$ cat src/rtl/zero_extend_unit.sv
// Load-data extension unit: turns a byte-wide memory read into a 16-bit register-file value.
// It has a same-cycle zero-extend path and a registered, mode-selectable path with flags.
module zero_extend_unit (
    input  logic        clk,
    input  logic        reset,
    input  logic [7:0]  lowerByteInput,
    input  logic [7:0]  upperByteInput,
    input  logic        byteSelect,
    input  logic [1:0]  extendMode,
    input  logic        extendValid,
    output logic [15:0] zeroExtendedResult,
    output logic [15:0] extendedResultReg,
    output logic        resultValid,
    output logic        resultZero,
    output logic        resultNegative
);

    localparam logic [1:0] MODE_ZERO = 2'b00;
    localparam logic [1:0] MODE_SIGN = 2'b01;
    localparam logic [1:0] MODE_WORD = 2'b10;

    logic [7:0]  sourceByte_s;
    logic [15:0] nextResult_s;

    // Extension rule shared by the registered path; the reserved mode yields zero.
    function automatic logic [15:0] extendByte(
        input logic [1:0]  mode,
        input logic [7:0]  srcByte,
        input logic [15:0] fullWord
    );
        logic [15:0] res;
        case (mode)
            MODE_ZERO: res = {8'h00, srcByte};
            MODE_SIGN: res = {{8{srcByte[7]}}, srcByte};
            MODE_WORD: res = fullWord;
            default:   res = 16'h0000;
        endcase
        return res;
    endfunction

    assign zeroExtendedResult = {8'h00, lowerByteInput};

    // Select the source byte and form the next registered result.
    always_comb begin
        sourceByte_s = lowerByteInput;
        if (byteSelect == 1'b1) begin
            sourceByte_s = upperByteInput;
        end else begin
            sourceByte_s = lowerByteInput;
        end
        nextResult_s = extendByte(extendMode, sourceByte_s, {upperByteInput, lowerByteInput});
    end

    // Capture requests; reset wins over a coincident request, flags follow the stored value.
    always_ff @(posedge clk) begin
        if (reset) begin
            extendedResultReg <= 16'h0000;
            resultValid       <= 1'b0;
            resultZero        <= 1'b1;
            resultNegative    <= 1'b0;
        end else if (extendValid) begin
            extendedResultReg <= nextResult_s;
            resultValid       <= 1'b1;
            resultZero        <= (nextResult_s == 16'h0000);
            resultNegative    <= nextResult_s[15];
        end else begin
            resultValid       <= 1'b0;
        end
    end

endmodule

$ cat config.mk
export PLATFORM = ihp-sg13g2
export DESIGN_NAME = zero_extend_unit
export DESIGN_NICKNAME = d
export VERILOG_FILES = /design/src/rtl/zero_extend_unit.sv
export SDC_FILE = /design/constraint.sdc
export NUM_CORES = 1
export LEC_CHECK = 0
export BUFFER_PORTS_ARGS = -buffer_cell sg13g2_buf_2
export CORE_AREA = 24 24 87 90
export DETAILED_ROUTE_END_ITERATION = 10
export DIE_AREA = 0 0 111 114
export GPL_TIMING_DRIVEN = 0
export PLACE_DENSITY_LB_ADDON = 0.1
export RECOVER_POWER = 100
export SYNTH_ARGS = -nofsm -noshare
export SYNTH_HDL_FRONTEND = slang
export SYNTH_SLANG_ARGS = --single-unit
$ cat constraint.sdc
create_clock -name clk -period 2.05 [get_ports clk]
set_input_delay 0.205 -clock clk [delete_from_list [all_inputs] [get_ports clk]]
set_output_delay 0.205 -clock clk [all_outputs]
set_load 0.02 [all_outputs]
* Yosys cells after proc, flatten, opt, wreduce, memory -nomap -nowiden
Cells that the tools add are included.
Widths: inputs -> output; s select.
** Word-level totals
- Bits in registers :: 19
- Latch bits :: 0
- RAM bits :: 0
- Bits in read-only memories :: 0
- Input port bits :: 22
- Output and inout port bits :: 35
- Word-level logic and storage cells :: 11
- Memories kept :: 0
** Cells by class
- Add/sub/neg operators :: 0
- Multiply operators :: 0
- Div/mod/pow operators :: 0
- Magnitude comparators :: 0
- Equal/unequal tests :: 2
- Shifts and indexed selects :: 0
- Muxes and demuxes :: 3
- Bitwise logic cells :: 0
- Reductions and logical operators :: 2
** Operators with widths (count)
- $pmux 16 s3 :: 1
- $logic_not 16->1 :: 1
- $mux 8 :: 1
- $eq 2x1->1 const B :: 1
- $eq 2x2->1 const B :: 1
- $logic_not 2->1 :: 1
- $mux 1 :: 1

* Longest topological paths before layout
Gate-level depths: netlist of run 1.
- Depth in word-level cells :: 3
- Mapped depth :: 7
- Gate-level depth less buffers :: 5

* Least setup slack after synthesis of run 1
Ideal clock, no wire load.
- Path type :: in2reg
- Start :: input port byteSelect
- End :: register resultZero
- Library setup time :: 129 ps
- Data arrival time :: 814 ps
- Data required time :: 1921 ps
- Setup slack :: 1107 ps
- Cell stages on the path :: 6
- Buffers on the path :: 1
- Cells stage by stage :: buf_16 > mux2_1 > a22oi_1 > nand4_1 > a21o_1 > o21ai_1
** Between the ends
- Word-level cells in the longest chain between the ends :: 3
** Ends and longest elaborated chain
- start: declaration :: line 8 : input logic byteSelect,
- $mux 8 :: line 46 : if (byteSelect == 1'b1) begin
- $pmux 16 s3 :: line 32 : case (mode)
- $logic_not 16->1 :: line 64 : resultZero <= (nextResult_s == 16'h0000);
- end signal: assignment :: line 64
- end: declaration :: line 14 : output logic resultZero,
No other way between the ends.
A chain may end at the register's enable or synchronous reset.

* Worst setup path in the final report of run 1
- Start :: input port byteSelect
- End :: register extendedResultReg[12]
** Between the ends
- Word-level cells in the longest chain between the ends :: 2
** Ends and longest elaborated chain
- $mux 8 :: line 46
- $pmux 16 s3 :: line 32
- end signal: assignment :: line 62 : extendedResultReg <= nextResult_s;
- end: declaration :: line 12 : output logic [15:0] extendedResultReg,
No other way between the ends.

==> impl_metrics.json, run 1 <==
{
  "syn_avg_cell_area_um2": 15.2,
  "htree_num_levels": 2,
  "worstPathArrival_ps": 1190,
  "end_kind": "register",
  "wirelength_um": 4640,
  "antenna_left": 0,
  "drt_pre_antenna_iters": 4,
  "clk_pin_slew_ps": 60,
  "fmaxAchievable_mhz": 884,
  "numCtsBuffers": 5,
  "yosysTopAreaCellShare_pct": 46.6,
  "synthCells": 124,
  "finalWorstSetupSlack_ps": 919,
  "io_pins": 57,
  "status": "finished clean",
  "hold_class": "primary input to register",
  "rsz0062_at_grt": "no",
  "via_count": 1014,
  "synth_area_mm2": 0.00189,
  "setup-violations-final": 0,
  "max_stage_delay_ps": 200,
  "grt_pass1_vias": 1082,
  "synthTopCellsByCount": "22 x nor2_1, 21 x buf_1, 18 x dfrbpq_1",
  "wl_metal3_um": 2140,
  "insertion_delay_ps": 190,
  "fin_skew_ps": 0,
  "yosysSeqAreaShare_pct": 46.6,
  "area_growth_pct": 31.5,
  "ir_drop_mv": 4.06,
  "wl_metal2_um": 2430,
  "cts_setup_buffers": 0,
  "power_density_mw_per_mm2": 306,
  "grt_pass1_wl_um": 6930,
  "portBuffers": 46,
  "crit_type": "primary input to register",
  "vias_per_cell": 4.90,
  "wl_per_cell_um": 22.4,
  "place_ws_ps": 797,
  "routed-wl-metal4_um": 72,
  "cts_tree": "built",
  "die_height_um": 114,
  "cts.sinks": 18,
  "seqCellArea_um2": 882,
  "crit_fanout": 8,
  "die_x_um": 111,
  "crit_top_cell": "buf_1",
  "grt_start_max_net_pins": 9,
  "synthTopCellsByArea": "dfrbpq_1 47%, nor2_1 8.4%, buf_1 8.1%, a21oi_1 7.7%, nor3_1 4.8%",
  "cts_resized": 0,
  "relSlewSlack_pct": 87.8,
  "drv_fanout": 0,
  "route.detailed.drc": 0,
  "start_util_pct": 49.7,
  "final_nets": 229,
  "well_tap_count": 0,
  "ys_ff_latch": 18,
  "drive_gt1_share_pct": 14.0,
  "cp-start-kind": "primary input",
  "stdcell_count": 207,
  "total_power_mw": 0.761,
  "dp_cells": 200,
  "globalplace.congestion": 0.549,
  "cp_slowest_cell": "buf_1",
  "cp_cell_sequence": "buf_1, buf_1, mux2_2, nand2_1, o21ai_1, buf_1, a21oi_1, nor3_1",
  "drv_slew": 0,
  "period_share_pct": 55.2,
  "synth_warnings": 1,
  "final_core_util_pct": 65.4,
  "synthFlopType": "dfrbpq_1",
  "n_fill_cell": 234,
  "fp-row-count": 16,
  "insertedDiodeCount": 0,
  "synth_cell_type_count": 23,
  "core_mm2": 0.00380,
  "hold_viol_final": 0,
  "maxCapViolCount": 0,
  "synth_top_area_cell": "dfrbpq_1",
  "dp_hpwl_um": 4060,
  "fin_area_mm2": 0.00249,
  "min_period_ps": 1130,
  "hold_buffers": 0,
  "grtUsageTotal_pct": 5.18,
  "tightest_slew_ps": 306,
  "drtIter0Drc": 47,
  "root_buffer": "buf_2",
  "setup_tns_ps": 0,
  "synth.most_common_cell": "nor2_1",
  "worstPathRequired_ps": 2100,
  "antenna_found_initial": 0,
  "overflow": 0,
  "dieArea_mm2": 0.0127,
  "leakagePower_nw": 86.7,
  "multi_input_area_um2": 749,
  "post_dp_cell_area_mm2": 0.00253,
  "cts_buffer_depth": 2,
  "fin_hold_ws_ps": 156
}
-- final timing paths --
| check | startpoint | end | slack, ps | cells past startpoint |
|---|---|---|---|---|
| min reg2reg | extendedResultReg[13]$_SDFFE_PP0P_ | extendedResultReg[13]$_SDFFE_PP0P_ | 310 | 2 |
| max | byteSelect | extendedResultReg[12]$_SDFFE_PP0P_ | 920 | 8 |
| max reg2reg | extendedResultReg[2]$_SDFFE_PP0P_ | extendedResultReg[2]$_SDFFE_PP0P_ | 1510 | 3 |
| min | reset | extendedResultReg[11]$_SDFFE_PP0P_ | 160 | 2 |
-- flip-flops by register name (all words and copies together) (netlist names) --
register           flops
extendedResultReg     16
resultValid            1
resultZero             1
-- worst max-delay path, delay by kind of cell --
kind	cells	cell delay, ps
AND/OR/NAND/NOR	2	190
multiplexers	1	160
AO/OA/AOI/OAI	2	180
buffers and inverters	3	450
-- cell usage in the layout (no fill, tap or decap), drive strengths merged --
cell type,instances
buf,81
nor2,22
dfrbpq,18
tiehi,18
a21oi,16
nor3,10
tielo,8
mux2,7
inv,6
a22oi,6
nor2b,4
a221oi,2
o21ai,2
nand4,2
nand2,1
or2,1
nor4,1
nand3,1
a21o,1
-- logic make-up after synthesis --
kind of cell,count (synthesis),share of synthesized area (%)
other,2,0.768
AND/OR/NAND/NOR,42,18.6
multiplexers,7,7.10
AO/OA/AOI/OAI,27,14.3
flip-flops,18,46.6
buffers and inverters,28,12.6
-- metal layers --
layer	up-vias	part of all wire, %	GRT usage, %
Metal1	563	-	-
Metal2	438	52	12.6
Metal3	13	46	8.64
Metal4	0	1.6	0
Metal5	-	0	0
-- report_power, final --
part,total (mW),internal (mW),switching [mW]
Clock,0.129,0.0514,0.0775
Sequential,0.501,0.496,0.00565
Combinational,0.130,0.0509,0.0793
-- final cells by class --
cell class / instances / share of cell area [%]
Buffer: 24 / 7.08
Clock buffer: 5 / 1.82
Clock inverter: 2 / 0.438
Inverter: 4 / 0.876
Multi-Input combinational cell: 76 / 30.1
Sequential cell: 18 / 35.5
Tie cell: 26 / 7.59
Timing Repair Buffer: 52 / 16.6
Power figures use the tool's default switching activity.
==> inputs of run 2 (changes only) <==
- ABC_AREA: default -> 1
- CORE_AREA: 24 24 87 90 -> default
- CORE_MARGIN: default -> 24
- CORE_UTILIZATION: default -> 43
- DIE_AREA: 0 0 111 114 -> default
- clock period: 2.05 -> 0.9 ns (I/O delays scaled with it)
==> impl_metrics.json, run 2 <==
{
  "overflow": 0,
  "synthFlopType": "dfrbpq_1",
  "tightest_slew_ps": 194,
  "root_buffer": "buf_2",
  "largest_reg_flops": 16,
  "synthCells": 137,
  "synth.most_common_cell": "a21oi_1",
  "core_mm2": 0.00429,
  "cp_top_family": "simple AND/OR/NAND/NOR gates",
  "finalWorstSetupSlack_ps": 111,
  "drt_pre_antenna_iters": 4,
  "cts_tree": "built",
  "dp_hpwl_um": 4260,
  "drive_gt1_share_pct": 17.6,
  "synthTopCellsByArea": "dfrbpq_1 46%, a21oi_1 11%, o21ai_1 9.0%, buf_1 7.6%, nand2_1 6.1%",
  "stdcell_count": 222,
  "grt_pass1_wl_um": 7470,
  "cp_cell_sequence": "buf_2, inv_8, nor2_2, buf_1, a21oi_2, nand2_1, nor2_1, nand2_1, nor2_1, nand2_1, nand2_1",
  "setup-violations-final": 0,
  "min_period_ps": 789,
  "numCtsBuffers": 5,
  "cp_slowest_cell": "buf_1",
  "synth_warnings": 1,
  "cts_buffer_depth": 2,
  "worstPathArrival_ps": 870,
  "drtIter0Drc": 111,
  "dp_cells": 214,
  "grt_use_metal4_pct": 0,
  "cts.sinks": 18,
  "grtUsageTotal_pct": 5.48,
  "die_height_um": 115,
  "end_kind": "register",
  "max_stage_delay_ps": 150,
  "well_tap_count": 0,
  "cp_num_buf_inv": 3,
  "final_cell_mix": "53 x buf_1, 25 x buf_2, 24 x a21oi_1",
  "fin_skew_ps": 0,
  "leakagePower_nw": 116,
  "route.detailed.drc": 0,
  "ys_ff_latch": 18,
  "start_util_pct": 44.6,
  "portBuffers": 47,
  "maxCapViolCount": 0,
  "worstPathRequired_ps": 980,
  "grt_start_max_net_pins": 9,
  "rsz0062_at_grt": "no",
  "fp-row-count": 17,
  "via_count": 1084,
  "metal3_usage_pct": 7.91,
  "largest-register": "extendedResultReg",
  "crit_type": "primary input to register",
  "synth_top_area_cell": "dfrbpq_1",
  "fmaxAchievable_mhz": 1270,
  "grt_most_used_layer": "Metal2",
  "globalplace.congestion": 0.484,
  "place_ws_ps": -112,
  "total_power_mw": 1.76,
  "largestRegisters": "extendedResultReg x16, resultValid x1, resultZero x1",
  "yosysSeqAreaShare_pct": 46.1,
  "crit_fanout": 8,
  "synth_cell_type_count": 19,
  "hold_class": "primary input to register",
  "final_nets": 244,
  "drv_slew": 0,
  "yosysTopAreaCellShare_pct": 46.1,
  "antenna_found_initial": 0,
  "vias_per_cell": 4.88,
  "wl_per_cell_um": 22.6,
  "fin_hold_ws_ps": 91.6,
  "htree_num_levels": 2,
  "cts_setup_buffers": 0,
  "clk_pin_slew_ps": 60,
  "antenna_left": 0,
  "setup_tns_ps": 0,
  "period_share_pct": 87.7,
  "hold_viol_final": 0,
  "wirelength_um": 5020,
  "power_density_mw_per_mm2": 682,
  "mostFrequentLayoutCell": "buf_1",
  "synth_area_mm2": 0.00191,
  "relSlewSlack_pct": 92.3,
  "crit_top_cell": "nand2_1",
  "syn_avg_cell_area_um2": 14.0,
  "dieArea_mm2": 0.0132,
  "io_pins": 57,
  "insertedDiodeCount": 0,
  "synthTopCellsByCount": "24 x a21oi_1, 20 x buf_1, 19 x o21ai_1",
  "die_x_um": 115,
  "status": "finished clean",
  "insertion_delay_ps": 190,
  "grt_pass1_vias": 1105,
  "cp-start-kind": "primary input",
  "grt_use_metal2_pct": 14.9,
  "drv_fanout": 0,
  "n_fill_cell": 257,
  "ir_drop_mv": 6.12,
  "area_growth_pct": 34.7
}
[run 2: kinds of logic (layout without fill, tap and decap cells)]
family          count (synthesis)  in the layout  share of synthesized area [%]
compound gates                 48             48                           24.2
flops                          18             18                           46.1
simple gates                   38             38                           16.6
other cells                     2             26                          0.758
buf+inv                        31             92                           12.4
[run 2: layer usage]
| layer | vias up | wire, µm |
|---|---|---|
| Metal1 | 595 | - |
| Metal2 | 467 | 2900 |
| Metal3 | 22 | 2000 |
| Metal4 | 0 | 126 |
| Metal5 | - | 0 |
[run 2: cell type report]
class | instances | area [µm²] | share of cell area [%]
tie | 26 | 189 | 7.32
buffer | 21 | 160 | 6.19
clock buffer | 5 | 45.4 | 1.76
timing repair buffer | 54 | 437 | 17.0
multi-input combinational | 86 | 777 | 30.1
inverter | 10 | 78.0 | 3.03
clock inverter | 2 | 10.9 | 0.422
sequential | 18 | 882 | 34.2
[run 2: tightest hold or removal path, delay by kind of cell]
family / cells / cell delay (ps)
simple gates: 1 / 50
compound gates: 1 / 50
buf+inv: 1 / 70
[run 2: worst paths after layout]
path	from	endpoint	slack, ps	cells after the start
worst max-delay path	extendMode[1]	resultZero$_SDFFE_PP1P_	110	11
worst min-delay path	reset	resultZero$_SDFFE_PP1P_	90	3
worst max register to register	extendedResultReg[3]$_SDFFE_PP0P_	extendedResultReg[3]$_SDFFE_PP0P_	420	2
worst min register to register	extendedResultReg[12]$_SDFFE_PP0P_	extendedResultReg[12]$_SDFFE_PP0P_	330	2
[run 2: repair_timing]
item	in CTS	in global routing
hold endpoints to repair	0	1
setup endpoints to repair	0	1
hold buffers	0	1
resized for setup	0	1
[run 2: stage by stage]
step	instance area [µm²]	utilization (%)
finish	2580	60.1
floorplan	2090	-
global route	2580	60.1
CTS	2610	61.0
detailed placement	2560	59.7
global placement	2510	58.7
[run 2: where the power goes]
group          total, mW  switching [mW]  internal, mW
sequential          1.15          0.0153          1.13
clock              0.304           0.187         0.117
combinational      0.307           0.198         0.109
total               1.76           0.400          1.36
==> inputs of run 3 (changes only) <==
- ABC_AREA: 1 -> default
==> impl_metrics.json, run 3 (synthesis results as in run 1) <==
{
  "maxCapViolCount": 0,
  "rsz0062_at_grt": "no",
  "die_x_um": 114,
  "end_kind": "register",
  "tightest_slew_ps": 189,
  "cp_cell_sequence": "buf_16, buf_2, mux2_1, a22oi_1, nand4_1, a21o_1, o21ai_1",
  "grt_use_metal4_pct": 0,
  "reg2reg_depth": 3,
  "numCtsBuffers": 5,
  "hold_buffers": 0,
  "grt_start_max_net_pins": 9,
  "hold_depth": 2,
  "worstPathArrival_ps": 930,
  "root_buffer": "buf_2",
  "cts_buffer_depth": 2,
  "fmaxAchievable_mhz": 1150,
  "fin_skew_ps": 0,
  "grt_pass1_wl_um": 7380,
  "drt_pre_antenna_iters": 4,
  "start_util_pct": 47.2,
  "leakagePower_nw": 96.1,
  "power_density_mw_per_mm2": 688,
  "io_pins": 57,
  "crit_fanout": 8,
  "setup-violations-final": 0,
  "final_nets": 229,
  "grtUsageTotal_pct": 5.52,
  "grt_pass1_vias": 1098,
  "total_power_mw": 1.74,
  "drive_gt1_share_pct": 16.4,
  "largestRegisters": "extendedResultReg x16, resultValid x1, resultZero x1",
  "htree_num_levels": 2,
  "route.detailed.drc": 0,
  "grt_most_used_layer": "Metal2",
  "wl_per_cell_um": 23.7,
  "core_mm2": 0.00401,
  "cp-start-kind": "primary input",
  "largest-register": "extendedResultReg",
  "worstPathRequired_ps": 960,
  "n_fill_cell": 254,
  "ir_drop_mv": 4.23,
  "clk_pin_slew_ps": 50,
  "portBuffers": 46,
  "hold_viol_final": 0,
  "setup_tns_ps": 0,
  "globalplace.congestion": 0.542,
  "well_tap_count": 0,
  "insertedDiodeCount": 0,
  "area_growth_pct": 34.1,
  "wirelength_um": 4900,
  "cts_resized": 1,
  "crit_type": "primary input to register",
  "fp-row-count": 16,
  "dp_hpwl_um": 4180,
  "vias_per_cell": 4.86,
  "antenna_left": 0,
  "metal3_usage_pct": 8.99,
  "cts_tree": "built",
  "cts.sinks": 18,
  "max_stage_delay_ps": 190,
  "relSlewSlack_pct": 92.5,
  "r2r_slack_ps": 390,
  "antenna_found_initial": 0,
  "status": "finished clean",
  "hold_class": "primary input to register",
  "drv_fanout": 0,
  "cts_setup_buffers": 0,
  "via_count": 1005,
  "period_share_pct": 96.6,
  "grt_use_metal2_pct": 13.6,
  "min_period_ps": 869,
  "dieArea_mm2": 0.0131,
  "insertion_delay_ps": 190,
  "final_cell_mix": "53 x buf_1, 27 x buf_2, 22 x nor2_1",
  "drv_slew": 0,
  "mostFrequentLayoutCell": "buf_1",
  "die_height_um": 114,
  "overflow": 0,
  "cp_slowest_cell": "mux2_1",
  "drtIter0Drc": 75,
  "largest_reg_flops": 16
}
-- run 3: stage by stage --
step / std cells / utilization, % / hold slack (ps) / setup WS, ps / instance area [µm²]
after global routing: 207 / 63.3 / 27.8 / 1.96 / 2530
after CTS: 207 / 64.5 / 34.3 / 50.4 / 2580
after floorplan: 148 / - / 217 / 72.4 / 2060
final: 207 / 63.3 / 46.8 / 30.8 / 2530
after global placement: 194 / 62.0 / 287 / -60.6 / 2480
after detailed placement: 200 / 63.0 / 242 / -223 / 2530
-- run 3: final cells by class --
cell class | instances | area (µm²) | area share (%)
Clock buffer | 5 | 45.4 | 1.79
Sequential cell | 18 | 882 | 34.8
Multi-Input combinational cell | 76 | 757 | 29.8
Buffer | 24 | 216 | 8.52
Timing Repair Buffer | 52 | 414 | 16.3
Inverter | 4 | 21.8 | 0.859
Tie cell | 26 | 189 | 7.44
Clock inverter | 2 | 10.9 | 0.429
-- run 3: worst paths after layout --
path / end / from
worst min register to register: extendedResultReg[9]$_SDFFE_PP0P_ / extendedResultReg[9]$_SDFFE_PP0P_
worst max-delay path: resultZero$_SDFFE_PP1P_ / byteSelect
worst max register to register: extendedResultReg[1]$_SDFFE_PP0P_ / extendedResultReg[1]$_SDFFE_PP0P_
worst min-delay path: extendedResultReg[11]$_SDFFE_PP0P_ / reset
-- run 3: power by group --
group,internal (mW),switching [mW],total (mW)
clock network,0.117,0.177,0.294
logic,0.125,0.183,0.309
registers,1.13,0.0133,1.14
-- run 3: per-layer routing --
| layer | up-vias | wire length (µm) |
|---|---|---|
| Metal4 | 0 | 77 |
| Metal3 | 12 | 2290 |
| Metal2 | 432 | 2540 |
| Metal1 | 561 | - |
| Metal5 | - | 0 |
-- run 3: critical path: cells and delay by family --
| kind | cells | cell delay (ps) |
|---|---|---|
| buffers and inverters | 2 | 170 |
| muxes | 1 | 190 |
| AOI/OAI and AO/OA | 3 | 330 |
| and+or+nand+nor | 1 | 140 |
